**src/rtl/lcd_pkg.sv**
```systemverilog
// Shared types and constants for the LCD text sequencer.
package lcd_pkg;

  typedef enum logic [2:0] {
    INIT,
    HOME1,
    LINE1,
    HOME2,
    LINE2,
    IDLE
  } lcd_state_e;

  localparam int LINE_LEN = 16;
  localparam int INIT_LEN = 4;

  // Function set 8-bit/2-line, display on, entry mode increment, clear.
  // Entry [0] goes out first.
  localparam logic [INIT_LEN-1:0][7:0] INIT_CMDS = {8'h01, 8'h06, 8'h0C, 8'h38};

  localparam logic [7:0] LINE1_ADDR = 8'h80;
  localparam logic [7:0] LINE2_ADDR = 8'hC0;
  localparam logic [7:0] BLANK_CHAR = 8'h20;

endpackage

```
**src/rtl/lcd_char_buffer.sv**
```systemverilog
// Character buffer: one write port, one combinational read port, reset to blanks.
module lcd_char_buffer
  import lcd_pkg::*;
#(
  parameter int DEPTH = 32,
  parameter int AW    = $clog2(DEPTH)
) (
  input  logic          clk_i,
  input  logic          rst_i,
  input  logic          we_i,
  input  logic [AW-1:0] waddr_i,
  input  logic [7:0]    wdata_i,
  input  logic [AW-1:0] raddr_i,
  output logic [7:0]    rdata_o
);

  logic [7:0] mem_q [DEPTH];

  // Storage: whole array blanks on reset, otherwise single-entry writes.
  always_ff @(posedge clk_i or posedge rst_i) begin
    if (rst_i) begin
      for (int i = 0; i < DEPTH; i++) mem_q[i] <= BLANK_CHAR;
    end else if (we_i) begin
      mem_q[waddr_i] <= wdata_i;
    end
  end

  assign rdata_o = mem_q[raddr_i];

endmodule

```
**src/rtl/lcd_text_sequencer.sv**
```systemverilog
// Streams init commands, then both text lines, to a ready/valid LCD writer;
// rewrites the screen whenever the buffer changes or the refresh timer expires.
module lcd_text_sequencer
  import lcd_pkg::*;
#(
  parameter int REFRESH_CYCLES = 50000000,
  parameter int CHAR_COUNT     = 32
) (
  input  logic       clk,
  input  logic       rst,
  input  logic       wr_en,
  input  logic [4:0] wr_addr,
  input  logic [7:0] wr_char,
  output logic       out_valid,
  input  logic       out_ready,
  output logic       out_rs,
  output logic [7:0] out_data,
  output logic       init_done,
  output logic       busy
);

  localparam int CW = (REFRESH_CYCLES > 1) ? $clog2(REFRESH_CYCLES) : 1;
  localparam logic [CW-1:0] REF_LAST = CW'(REFRESH_CYCLES - 1);

  lcd_state_e  state_q, state_d;
  logic [1:0]  cmd_q, cmd_d;
  logic [3:0]  chr_q, chr_d;
  logic [CW-1:0] cnt_q, cnt_d;
  logic        dirty_q, dirty_d;
  logic        init_done_q, init_done_d;
  logic        vld_q, vld_d;
  logic        rs_q, rs_d;
  logic [7:0]  data_q, data_d;

  logic        xfer, wr_ok;
  logic [4:0]  rd_addr;
  logic [7:0]  rd_data;

  assign xfer  = vld_q & out_ready;
  assign wr_ok = wr_en && (int'(wr_addr) < CHAR_COUNT);

  // The buffer is read at the position about to be presented, so a character
  // is captured on the edge it goes on the bus and later writes cannot touch it.
  assign rd_addr = {state_d == LINE2, chr_d};

  lcd_char_buffer #(.DEPTH(CHAR_COUNT)) u_buf (
    .clk_i   (clk),
    .rst_i   (rst),
    .we_i    (wr_ok),
    .waddr_i (wr_addr),
    .wdata_i (wr_char),
    .raddr_i (rd_addr),
    .rdata_o (rd_data)
  );

  // State/position advance on each accepted byte, refresh timing, dirty tracking.
  always_comb begin
    state_d     = state_q;
    cmd_d       = cmd_q;
    chr_d       = chr_q;
    cnt_d       = cnt_q;
    init_done_d = init_done_q;
    dirty_d     = dirty_q;

    // A write landing with the HOME1 transfer must force another pass.
    if (xfer && state_q == HOME1) dirty_d = 1'b0;
    if (wr_ok)                    dirty_d = 1'b1;

    if (xfer) begin
      unique case (state_q)
        INIT: begin
          if (cmd_q == 2'(INIT_LEN - 1)) begin
            init_done_d = 1'b1;
            cmd_d       = '0;
            state_d     = HOME1;
          end else begin
            cmd_d = cmd_q + 2'd1;
          end
        end
        HOME1: begin
          chr_d   = '0;
          state_d = LINE1;
        end
        LINE1: begin
          chr_d = chr_q + 4'd1;
          if (chr_q == 4'(LINE_LEN - 1)) state_d = HOME2;
        end
        HOME2: begin
          chr_d   = '0;
          state_d = LINE2;
        end
        LINE2: begin
          chr_d = chr_q + 4'd1;
          if (chr_q == 4'(LINE_LEN - 1)) state_d = IDLE;
        end
        default: ;
      endcase
    end

    if (state_q == IDLE) begin
      if (dirty_q || cnt_q == REF_LAST) begin
        cnt_d   = '0;
        state_d = HOME1;
      end else begin
        cnt_d = cnt_q + 1'b1;
      end
    end
  end

  // Output slot: reload whenever empty or just accepted, otherwise hold steady.
  always_comb begin
    vld_d  = vld_q;
    rs_d   = rs_q;
    data_d = data_q;
    if (!vld_q || xfer) begin
      vld_d = (state_d != IDLE);
      rs_d  = (state_d == LINE1) || (state_d == LINE2);
      unique case (state_d)
        INIT:         data_d = INIT_CMDS[cmd_d];
        HOME1:        data_d = LINE1_ADDR;
        HOME2:        data_d = LINE2_ADDR;
        LINE1, LINE2: data_d = rd_data;
        default:      data_d = 8'h00;
      endcase
    end
  end

  // State and output registers.
  always_ff @(posedge clk or posedge rst) begin
    if (rst) begin
      state_q     <= INIT;
      cmd_q       <= '0;
      chr_q       <= '0;
      cnt_q       <= '0;
      dirty_q     <= 1'b0;
      init_done_q <= 1'b0;
      vld_q       <= 1'b0;
      rs_q        <= 1'b0;
      data_q      <= 8'h00;
    end else begin
      state_q     <= state_d;
      cmd_q       <= cmd_d;
      chr_q       <= chr_d;
      cnt_q       <= cnt_d;
      dirty_q     <= dirty_d;
      init_done_q <= init_done_d;
      vld_q       <= vld_d;
      rs_q        <= rs_d;
      data_q      <= data_d;
    end
  end

  assign out_valid = vld_q;
  assign out_rs    = rs_q;
  assign out_data  = data_q;
  assign init_done = init_done_q;
  assign busy      = (state_q != IDLE);

endmodule

```
**config.mk**
```make
export PLATFORM = ihp-sg13g2
export DESIGN_NAME = lcd_text_sequencer
export DESIGN_NICKNAME = d
export VERILOG_FILES = /design/src/rtl/lcd_pkg.sv /design/src/rtl/lcd_char_buffer.sv /design/src/rtl/lcd_text_sequencer.sv
export SDC_FILE = /design/constraint.sdc
export NUM_CORES = 1
export LEC_CHECK = 0
export BUFFER_PORTS_ARGS = -buffer_cell sg13g2_buf_2
export CAP_MARGIN = 20
export CELL_PAD_IN_SITES_DETAIL_PLACEMENT = 1
export CELL_PAD_IN_SITES_GLOBAL_PLACEMENT = 1
export CORE_MARGIN = 30
export CORE_UTILIZATION = 47
export CTS_CLUSTER_SIZE = 5
export DETAILED_ROUTE_END_ITERATION = 12
export PLACE_DENSITY = 0.86
export SYNTH_ARGS = -nofsm -noshare
export SYNTH_HDL_FRONTEND = slang
export SYNTH_SLANG_ARGS = --single-unit
```
**constraint.sdc**
```tcl
create_clock -name clk -period 7.1 [get_ports clk]
set_input_delay 2.13 -clock clk [delete_from_list [all_inputs] [get_ports clk]]
set_output_delay 2.13 -clock clk [all_outputs]
set_load 0.02 [all_outputs]
```
* Word-level counts from Yosys, hierarchy flattened
Cells that the tools add are included.
** Word-level totals
- Bits in registers :: 303
- Latch bits :: 0
- Memory bits (writable) :: 0
- ROM bits :: 0
- Input bits :: 17
- Output and inout bits :: 12
- Memories :: 0
** Cells by class
- $add $sub $neg :: 3
- Multiply operators :: 0
- Div/mod/pow operators :: 0
- $lt $le $gt $ge :: 4
- Equal/unequal tests :: 14
- Shift operators :: 0
- Mux-type cells :: 24
- Bitwise gates (word level) :: 3
- Reduce and logical (&&, ||, !) cells :: 13
** Operators by type and width (number)
- bitwise mux 256 bit :: 1
- binary-select mux 8 bit (select 5 bit) :: 1
- demux 8 bit (select 5 bit) :: 1
- 2-to-1 mux 8 bit :: 4
- one-hot mux 8 bit (4 select lines) :: 1
- adder 26 x 1 -> 26 bit (second input constant) :: 1
- == test 26 bit (second input constant) :: 1
- 2-to-1 mux 26 bit :: 1
- 2-to-1 mux 3 bit :: 6
- binary-select mux 8 bit (select 2 bit) :: 1
- one-hot mux 3 bit (5 select lines) :: 1
- == test 3 x 2 -> 1 bit (second input constant) :: 4
- >= comparator 6 bit (second input constant) :: 2
- inverter 5 -> 6 bit :: 2
- == test 3 bit (second input constant) :: 3
- one-hot mux 4 bit (2 select lines) :: 1
- == test 3 x 1 -> 1 bit (second input constant) :: 2
- logical NOT 3 bit :: 2
- less-than comparator 6 x 1 -> 1 bit (second input constant) :: 1
- 2-to-1 mux 2 bit :: 3
- inequality test 3 bit (second input constant) :: 2
- OR reduction 2 bit :: 3
- adder 4 x 1 -> 4 bit (second input constant) :: 1
- == test 4 bit (second input constant) :: 1
- other kinds (11) :: 15

* Logic depth before layout (Yosys ltp)
Gate-level depths: netlist of run 1.
- Word-level depth :: 12
- Depth in mapped cells :: 16

* Hierarchy
Synthesis of run 1 repeated with hierarchy kept, for this count alone.
** Unflattened totals
- Cell total of the unflattened synthesis :: 1089
- Area, all modules :: 26901.7 µm²
** Modules (own cells, without submodules)
- lcd_char_buffer :: times used 1, cells each 819, area an instance 22464.1 µm², seq. area each 12541.1 µm²
- lcd_text_sequencer :: times used 1, cells each 270, area an instance 4437.6 µm², seq. area each 2302.5 µm²

* Worst setup path before layout of run 1
OpenSTA, ideal clock, no wires.
- Path kind :: in2reg
- Start :: input port out_ready
- End :: register data_q[5] (netlist: out_data[5])
- Arrival :: 3.372 ns
- Required time :: 6.970 ns
- Setup slack :: 3.598 ns
- Stages on the path :: 14
- Path buffers :: 5
- Cells stage by stage :: and2_1 -> buf_2 -> nand4_1 -> buf_4 -> a22oi_1 -> buf_2 -> inv_4 -> buf_16 -> buf_16 -> mux2_1 -> a21oi_2 -> nand4_1 -> a221oi_1 -> a22oi_1
** On the way
- Longest elaborated chain between the ends :: 10
- Elaborated cells on any way between the ends :: 20
** RTL lines
- start, declared :: RTL line lcd_text_sequencer.sv:15 : input logic out_ready,
- AND 1 bit (*) :: RTL line lcd_text_sequencer.sv:39 : assign xfer = vld_q & out_ready;
- 2-to-1 mux 3 bit :: RTL line lcd_text_sequencer.sv:69 : if (xfer) begin
- 2-to-1 mux 3 bit :: RTL line lcd_text_sequencer.sv:101 : if (dirty_q || cnt_q == REF_LAST) begin
- 2-to-1 mux 3 bit :: RTL line lcd_text_sequencer.sv:100 : if (state_q == IDLE) begin
- == test 3 bit :: RTL line lcd_text_sequencer.sv:44, lcd_text_sequencer.sv:118
- inverter 5 -> 6 bit (implied by the code) :: RTL line lcd_char_buffer.sv:28 : assign rdata_o = mem_q[raddr_i];
- binary-select mux 8 bit (select 5 bit) :: RTL line lcd_char_buffer.sv:28
- 2-to-1 mux 8 bit (implied by the code) (2 in a row) :: RTL line lcd_char_buffer.sv:28
- one-hot mux 8 bit (4 select lines) :: RTL line lcd_text_sequencer.sv:118 : unique case (state_d)
- end signal, assigned :: RTL line lcd_text_sequencer.sv:149 : data_q <= data_d;
- end, declared :: RTL line lcd_text_sequencer.sv:33 : logic [7:0] data_q, data_d;
Every way passes the cells marked *; elsewhere a longest branch is shown, timed or not. The select of a mux whose other input is x is not followed.
A chain may end at the register's enable or synchronous reset.

* Worst setup path after layout of run 1
Same ends and word-level chain as after synthesis.

==> results.ini, run 1 <==
[yosys]
synth_area_um2=27160
synthesis.nets=1339
ys_types=35
synth-seq-cells=303
postSynthAreaPerCell_um2=20.55
ys_seq_area_share_pct=54.65
synth.most_common_cell=dfrbpq_1
synthTopCellsByCount=303 x dfrbpq_1, 254 x mux2_1, 127 x nand2_1
netlist_top_cells_area=dfrbpq_1 55%, mux2_1 17%, mux4_1 4.2%, nand2_1 3.4%, buf_1 2.9%
synth_flop_cell=dfrbpq_1
synth-warning-count=1
synth.top_cell.area_share_pct=54.65
synth_top_cell_by_area=dfrbpq_1
netlist_instances=1322

[timing]
setup_viol=0
whs_ns=0.2878
fmax_ghz=0.2293
drv_fanout=1
fin_skew_ns=0.01380
setup_tns_ns=0
rsz0062_at_grt=no
slew_viol_final=0
max_slew.worst_pin.slew_ns=1.349
setup_slack_ns=2.738
max-slew-margin-rel_pct=46.21
fin_crit_ns=4.362
finalHoldViolations=0
period_share_pct=61.44

[power_and_ir_drop]
finalPower_mw=6.798
clockPowerShare_pct=33.9
p_comb_share_pct=23.1
peakVddDrop_mv=2.239
p_leak_nw=1739
p_per_area_nw_per_um2=219.2
pwr-share-seq_pct=42.9
p_int_mw=5.078
p_sw_mw=1.718
p_sw_share_pct=25.27

[status]
status=finished with violations
violations=fanout limit

[setup_path]
critPathKind=input pin to register
critPathMaxStageDelay_ns=0.26
reg2reg_setup_slack_ns=4.17
cp_cell_sequence=buf_2, nand2_1, buf_1, nor2_1, a22oi_1, inv_4, buf_1, buf_1, buf_1, buf_1, mux2_1, a21oi_1, nand4_1, nand4_1, a22oi_1
cp-start-kind=input pin
crit_slowest_cell=buf_1
cp_max_fo=8
crit_start=out_ready
reg2reg_from=out_valid$_DFFE_PP0P_
required_ns=7.34
r2r_cells=14
path_common_cell=buf_1
worstPathArrival_ns=4.60
crit_path_end_kind=register
r2r-end=out_data[5]$_DFFE_PP0P_

[clock_tree]
cts_inserted_buffers=78
h-tree-depth=4
cts_setup_buffers=0
path_clk_slew_ns=0.02
clockBufferDepth=3
cts_root_buffer=buf_8
cts_sinks=303
clock_latency_ns=0.39
postCtsHoldBufs=0
cts_resized=0
cts_tree=done

[die]
dieArea_um2=90240
fp.dieH_um=300.4
start_util_pct=47.53
tap_cells=0
die_x_um=300.4
coreArea_um2=57150
rows=63
io_pins=29

[routing]
antenna_left=0
avgViaCountPerCell=8.032
routedWlPerCell_um=45.49
drtPass1Iterations=5
routed_wl_um=66190
vias=11686
drtIter0Drc=908
drc=0

[placement]
place_congestion=0.4891
place_worst_setup_slack_ns=2.525
portBuffers=28
dp_hpwl_um=43620

[global_routing]
antenna_found_initial=0
grt_remaining_overflow=0
grt_pass1_wl_um=97860
grt_max_degree=17
grt_pass1_vias=11905
grt_usage_pct=9.445

[finish]
syn_to_final_growth_pct=14.15
nNetsFinal=1470
n_fill_cell=3326
drive_gt1_share_pct=7.973
antenna_cells=0

[hold_path]
hold_depth=1
min-delay-start=init_done$_DFFE_PP0P_
hold_end=init_done$_DFFE_PP0P_
hp-class=register to register

[job]
maxCapViolations=0

==> placed cells by master, fill, tap and decap left out, types with 2 or more instances in the layout <==
master / Yosys / layout
and4_1: 15 / 15
nand4_1: 12 / 12
nand3b_1: 5 / 5
buf_16: 2 / 80
buf_1: 107 / 163
a22oi_1: 42 / 42
xnor2_1: 5 / 5
nor3_1: 11 / 11
a221oi_1: 12 / 12
or2_1: 8 / 8
inv_2: 2 / 4
or4_1: 4 / 4
nor2_1: 71 / 71
mux4_1: 30 / 30
a21o_1: 9 / 9
o21ai_1: 69 / 69
or3_1: 2 / 2
a21oi_1: 42 / 42
buf_2: 18 / 28
nand2_1: 127 / 127
inv_1: 38 / 37
and3_1: 7 / 7
nand2b_1: 15 / 15
dfrbpq_1: 303 / 303
mux2_1: 254 / 254
nor2b_1: 9 / 9
nor4_1: 13 / 13
nand3_1: 62 / 62
and2_1: 11 / 11
==> critical path: cells and delay by family <==
kind / cells / cell delay [ns]
buffers and inverters: 7 / 1.35
and+or+nand+nor: 4 / 0.56
AOI/OAI and AO/OA: 3 / 0.33
muxes: 1 / 0.22
==> worst max-delay path by stage <==
stage	to	slack (ns)	depth (start not counted)
detailed placement	out_data[0]$_DFFE_PP0P_	2.53	14
finish	out_data[5]$_DFFE_PP0P_	2.74	15
global route	out_data[5]$_DFFE_PP0P_	2.64	15
global placement	out_data[0]$_DFFE_PP0P_	2.64	14
floorplan	chr_q[0]$_DFF_PP0_	2.18	1
CTS	out_data[5]$_DFFE_PP0P_	2.87	15
==> cell type report <==
cell class	count	area [um^2]	share of cell area (%)
flip-flops and latches	303	14840	47.87
inverters	41	234.1	0.7549
repair buffers	191	1437	4.635
clock buffers	81	3652	11.78
multi-input cells	838	10830	34.93
clock inverters	1	7.258	0.02341
==> cells by family (layout without fill, tap and decap cells) <==
logic type             Yosys count  in the layout  share of synthesized area (%)
XOR/XNOR                         6              6                         0.3206
AND/OR/NAND/NOR                373            373                          11.88
flip-flops                     303            303                          54.65
buffers and inverters          181            314                          5.478
multiplexers                   284            284                          21.18
AO/OA/AOI/OAI                  175            175                          6.500
==> routing by layer <==
layer / wire [um] / track usage, % / share of wire [%] / vias up
Metal2: 34930 / 24.54 / 53 / 5960
Metal4: 3916 / 0.5865 / 5.9 / 13
Metal3: 27270 / 13.82 / 41 / 498
Metal5: 70 / 0 / 0.11 / -
Metal1: - / - / - / 5215
==> sequential cells by signal (all words and copies together) (netlist names) <==
name         cells
state_q          3
chr_q            4
cmd_q            2
out_valid        1
cnt_q           26
out_rs           1
init_done        1
u_buf.mem_q    256
out_data         8
dirty_q          1
==> power groups by stage <==
| stage | clock [mW] | sequential [mW] | combinational [mW] |
|---|---|---|---|
| final | 2.31 | 2.92 | 1.57 |
| after global routing | 2.37 | 2.94 | 1.66 |
| after CTS | 2.30 | 2.91 | 1.54 |
| after detailed placement | 0 | 2.91 | 1.48 |
| after global placement | 0 | 2.90 | 1.43 |
| after floorplan | 0 | 2.87 | 1.08 |
==> stage by stage <==
step	utilization [%]	instances	cell area, um^2
finish	54.25	1455	31010
global route	54.25	1455	31010
CTS	54.25	1455	31010
detailed placement	47.85	1373	27350
global placement	47.85	1373	27350
floorplan	-	1322	27170
Note: power is estimated with default switching activity, not from simulation.
==> run 2, diff against run 1 <==
CORE_UTILIZATION = 52   (was 47)
PLACE_DENSITY = 0.9   (was 0.86)
clock period = 4.3 ns   (was 7.1 ns; I/O delays follow)
==> results.ini, run 2 (synthesis gave the netlist of run 1 again) <==
[status]
violations=fanout limit
status=finished with violations

[power_and_ir_drop]
finalPower_mw=11.33
p_int_mw=8.396
p_sw_mw=2.930
clockPowerShare_pct=33.7
pwr-share-seq_pct=42.5
p_per_area_nw_per_um2=364.8
p_comb_share_pct=23.8
peakVddDrop_mv=5.910
p_leak_nw=1393
p_sw_share_pct=25.86

[finish]
layout_common_cells=303 x dfrbpq_1, 254 x mux2_1, 163 x buf_1, 127 x nand2_1, 80 x buf_16
final_common_cell=dfrbpq_1
nNetsFinal=1474
syn_to_final_growth_pct=14.30
largest-register=u_buf.mem_q
postLayoutCellArea_um2=31050
final-instance-count-excl-fill=1459
largest_reg_flops=256
antenna_cells=0
n_fill_cell=2897
drive_gt1_share_pct=8.225

[setup_path]
critPathMaxStageDelay_ns=0.25
crit_path_end_kind=register
required_ns=4.56
cp-start-kind=input pin
path_common_cell=buf_2
critPathKind=input pin to register
cp.buffers_inverters=6
cp_max_fo=8
worstPathArrival_ns=3.46
crit_family=buffers and inverters
crit_slowest_cell=buf_1
cp_cell_sequence=buf_2, nand2_1, buf_1, nor2_1, a22oi_1, inv_4, buf_2, buf_2, buf_1, mux2_1, a21oi_1, nand4_1, nand4_1, a22oi_1

[routing]
drc=0
antenna_left=0
routedWlPerCell_um=47.05
vias=11905
routed_wl_um=68650
drtIter0Drc=1009
drtPass1Iterations=5
avgViaCountPerCell=8.160

[clock_tree]
cts_root_buffer=buf_8
clock_latency_ns=0.40
cts_resized=0
cts_setup_buffers=0
postCtsHoldBufs=0
cts_tree=done
path_clk_slew_ns=0.02
cts_inserted_buffers=78
cts_sinks=303
h-tree-depth=4
clockBufferDepth=3

[global_routing]
grt_usage_pct=10.66
grt_remaining_overflow=0
grt_max_degree=17
grt_pass1_vias=12208
grt_pass1_wl_um=102400
antenna_found_initial=0

[timing]
fin_skew_ns=0.005900
finalHoldViolations=0
setup_viol=0
max_slew.worst_pin.slew_ns=0.7514
fin_crit_ns=3.202
drv_fanout=1
setup_tns_ns=0
period_share_pct=74.46
fmax_ghz=0.3123
slew_viol_final=0
whs_ns=0.2864
rsz0062_at_grt=no
max-slew-margin-rel_pct=70.03

[job]
maxCapViolations=0

[die]
tap_cells=0
dieArea_um2=83260
rows=60
fp.dieH_um=288.6
coreArea_um2=51710
start_util_pct=52.53
io_pins=29
die_x_um=288.6

[placement]
dp_hpwl_um=44750
placed_cells=1377
placed_area_um2=27390
portBuffers=28
place_congestion=0.4869

[hold_path]
hp-class=register to register

-- run 2: routing by layer --
metal | routed length [um] | GRT usage (%) | part of all wire, % | up-vias
Metal3 | 27390 | 15.16 | 40 | 649
Metal4 | 5660 | 1.467 | 8.2 | 22
Metal1 | - | - | - | 5231
Metal2 | 35460 | 27.46 | 52 | 6003
Metal5 | 141 | 0 | 0.21 | -
-- run 2: worst paths after layout --
path | endpoint | depth (start not counted) | startpoint | slack (ns)
min in group asynchronous | u_buf.mem_q[139]$_DFFE_PP0P_ | 2 | rst | 1.13
hold / removal | init_done$_DFFE_PP0P_ | 1 | init_done$_DFFE_PP0P_ | 0.29
hold reg to reg | init_done$_DFFE_PP0P_ | 1 | init_done$_DFFE_PP0P_ | 0.29
max in group asynchronous | u_buf.mem_q[255]$_DFFE_PP0P_ | 6 | rst | 2.07
setup reg to reg | out_data[4]$_DFFE_PP0P_ | 13 | state_q[2]$_DFF_PP0_ | 1.48
setup / recovery | out_data[5]$_DFFE_PP0P_ | 14 | out_ready | 1.10
-- run 2: power groups by stage --
stage | combinational (mW) | sequential [mW] | clock, mW
2_1_floorplan | 1.79 | 4.74 | 0
3_5_place_dp | 2.51 | 4.81 | 0
5_1_grt | 2.85 | 4.85 | 3.92
4_1_cts | 2.65 | 4.81 | 3.81
3_3_place_gp | 2.42 | 4.78 | 0
6_report | 2.70 | 4.82 | 3.81
-- run 2: worst reg2reg max path: cells and delay by family (launching register included) --
family / cells / stage delay [ns]
AO/OA/AOI/OAI: 3 / 0.54
buffers and inverters: 5 / 1.12
AND/OR/NAND/NOR: 5 / 0.81
flip-flops: 1 / 0.20
-- run 2: layout make-up --
cell class              count  area, um^2  area share, %
flip-flops and latches    303       14840          47.81
multi-input cells         838       10830          34.89
clock buffers              81        3652          11.76
repair buffers            195        1479          4.763
inverters                  41       234.1         0.7539
clock inverters             1       7.258        0.02338
-- run 2: through the flow --
step                util (%)  setup WS, ns
finish                 60.04         1.098
global route           60.04         1.007
global placement       52.96        0.9052
detailed placement     52.96        0.8297
CTS                    60.04         1.178
floorplan                  -        0.2213
==> run 3, diff against run 2 <==
CORE_UTILIZATION = 47   (was 52)
PLACE_DENSITY = 0.86   (was 0.9)
clock period = 2.75 ns   (was 4.3 ns; I/O delays follow)
==> results.ini, run 3 (synthesis gave the netlist of run 1 again) <==
[finish]
nNetsFinal=1532
antenna_cells=0
final_common_cell=dfrbpq_1
largest-register=u_buf.mem_q
layout_common_cells=303 x dfrbpq_1, 254 x mux2_1, 193 x buf_1, 127 x nand2_1, 80 x buf_16
largest_reg_flops=256
syn_to_final_growth_pct=16.34
drive_gt1_share_pct=9.756
utilization_pct=55.30

[power_and_ir_drop]
p_int_mw=13.30
pwr-share-seq_pct=42.2
p_comb_share_pct=24.3
clockPowerShare_pct=33.4
peakVddDrop_mv=5.294
p_sw_mw=4.498
p_per_area_nw_per_um2=563.2
p_leak_nw=1698
p_sw_share_pct=25.27
finalPower_mw=17.80

[routing]
dr_wl_metal4_um=4519
antenna_left=0
drtIter0Drc=946
routed_wl_um=66660
drc=0
vias=11729
dr_wl_metal3_um=27160
drtPass1Iterations=5
routedWlPerCell_um=43.94
wirelength_metal2_um=34790
avgViaCountPerCell=7.732

[timing]
setup_viol=0
slew_viol_final=0
rsz0062_at_grt=no
drv_fanout=1
fin_skew_ns=0.005374
period_share_pct=91.18
fmax_ghz=0.3988
max_slew.worst_pin.slew_ns=0.4647
finalHoldViolations=0
fin_crit_ns=2.508
max-slew-margin-rel_pct=81.47

[clock_tree]
path_clk_slew_ns=0.02
postCtsHoldBufs=0
cts_tree=done
cts_inserted_buffers=78
cts_setup_buffers=0
clock_latency_ns=0.40
clockBufferDepth=3
cts_sinks=303
cts_resized=0
cts_root_buffer=buf_8
h-tree-depth=4

[setup_path]
critPathKind=input pin to register
cp_cell_sequence=buf_2, nand2_1, nor4_1, nor3_1, buf_2, nor2_1, buf_2, a22oi_1, and4_1, nor4_1, a22oi_1
crit_slowest_cell=nor4_1
required_ns=3.00
cp.buffers_inverters=3
critPathMaxStageDelay_ns=0.34
crit_path_end_kind=register
cp-start-kind=input pin
path_common_cell=buf_2
worstPathArrival_ns=2.76
cp_max_fo=7
crit_family=simple AND/OR/NAND/NOR gates

[placement]
dp_hpwl_um=44650
portBuffers=28
place_congestion=0.5090

[global_routing]
grt_remaining_overflow=0
grt_max_degree=17
grt_pass1_vias=12048
grt_usage_pct=9.579
grt_pass1_wl_um=98910
antenna_found_initial=0

[die]
fp.dieH_um=300.4
start_util_pct=47.53
rows=63
tap_cells=0
dieArea_um2=90240
die_x_um=300.4
coreArea_um2=57150
io_pins=29

[status]
violations=fanout limit
status=finished with violations

[hold_path]
hp-class=register to register

[job]
maxCapViolations=0

run 3: per-stage QoR:
stage	setup slack [ns]	instances	cell area (um^2)	hold slack (ns)	TNS, ns
after floorplan	0.3959	1322	27170	0.2626	0
final	0.2425	1517	31600	0.2875	0
after global routing	0.2525	1517	31600	0.2984	0
after global placement	0.007462	1435	27940	0.2746	0
after CTS	0.3755	1517	31600	0.2927	0
after detailed placement	-0.04225	1435	27940	0.2849	-0.04225
run 3: layer usage:
metal   share of wire [%]  global-route usage [%]  vias to the layer above
Metal5               0.28                       0                        -
Metal4                6.8                  0.8655                       16
Metal3                 41                   14.05                      545
Metal2                 52                   24.57                     5824
Metal1                  -                       -                     5344
run 3: power groups by stage:
stage                     logic [mW]  clock network (mW)  registers [mW]
after floorplan                 2.80                   0            7.38
after global placement          3.99                   0            7.49
after detailed placement        4.08                   0            7.52
after CTS                       4.26                5.95            7.51
after global routing            4.56                6.12            7.57
final                           4.33                5.95            7.52
run 3: cell type report:
class / count / area, um^2
clock buffer: 81 / 3652
fill: 3338 / 25550
sequential: 303 / 14840
multi-input combinational: 838 / 10830
inverter: 41 / 237.7
timing repair buffer: 253 / 2030
clock inverter: 1 / 7.258
run 3: final timing paths:
kind                                        from                      endpoint  slack (ns)  cells past startpoint
setup / recovery                       out_ready       out_data[3]$_DFFE_PP0P_        0.24                     11
hold / removal             init_done$_DFFE_PP0P_         init_done$_DFFE_PP0P_        0.29                      1
min in group asynchronous                    rst  u_buf.mem_q[238]$_DFFE_PP0P_        0.82                      3
max in group asynchronous                    rst  u_buf.mem_q[204]$_DFFE_PP0P_        1.26                      6
setup reg to reg           out_valid$_DFFE_PP0P_       out_data[3]$_DFFE_PP0P_        0.33                     10
hold reg to reg            init_done$_DFFE_PP0P_         init_done$_DFFE_PP0P_        0.29                      1
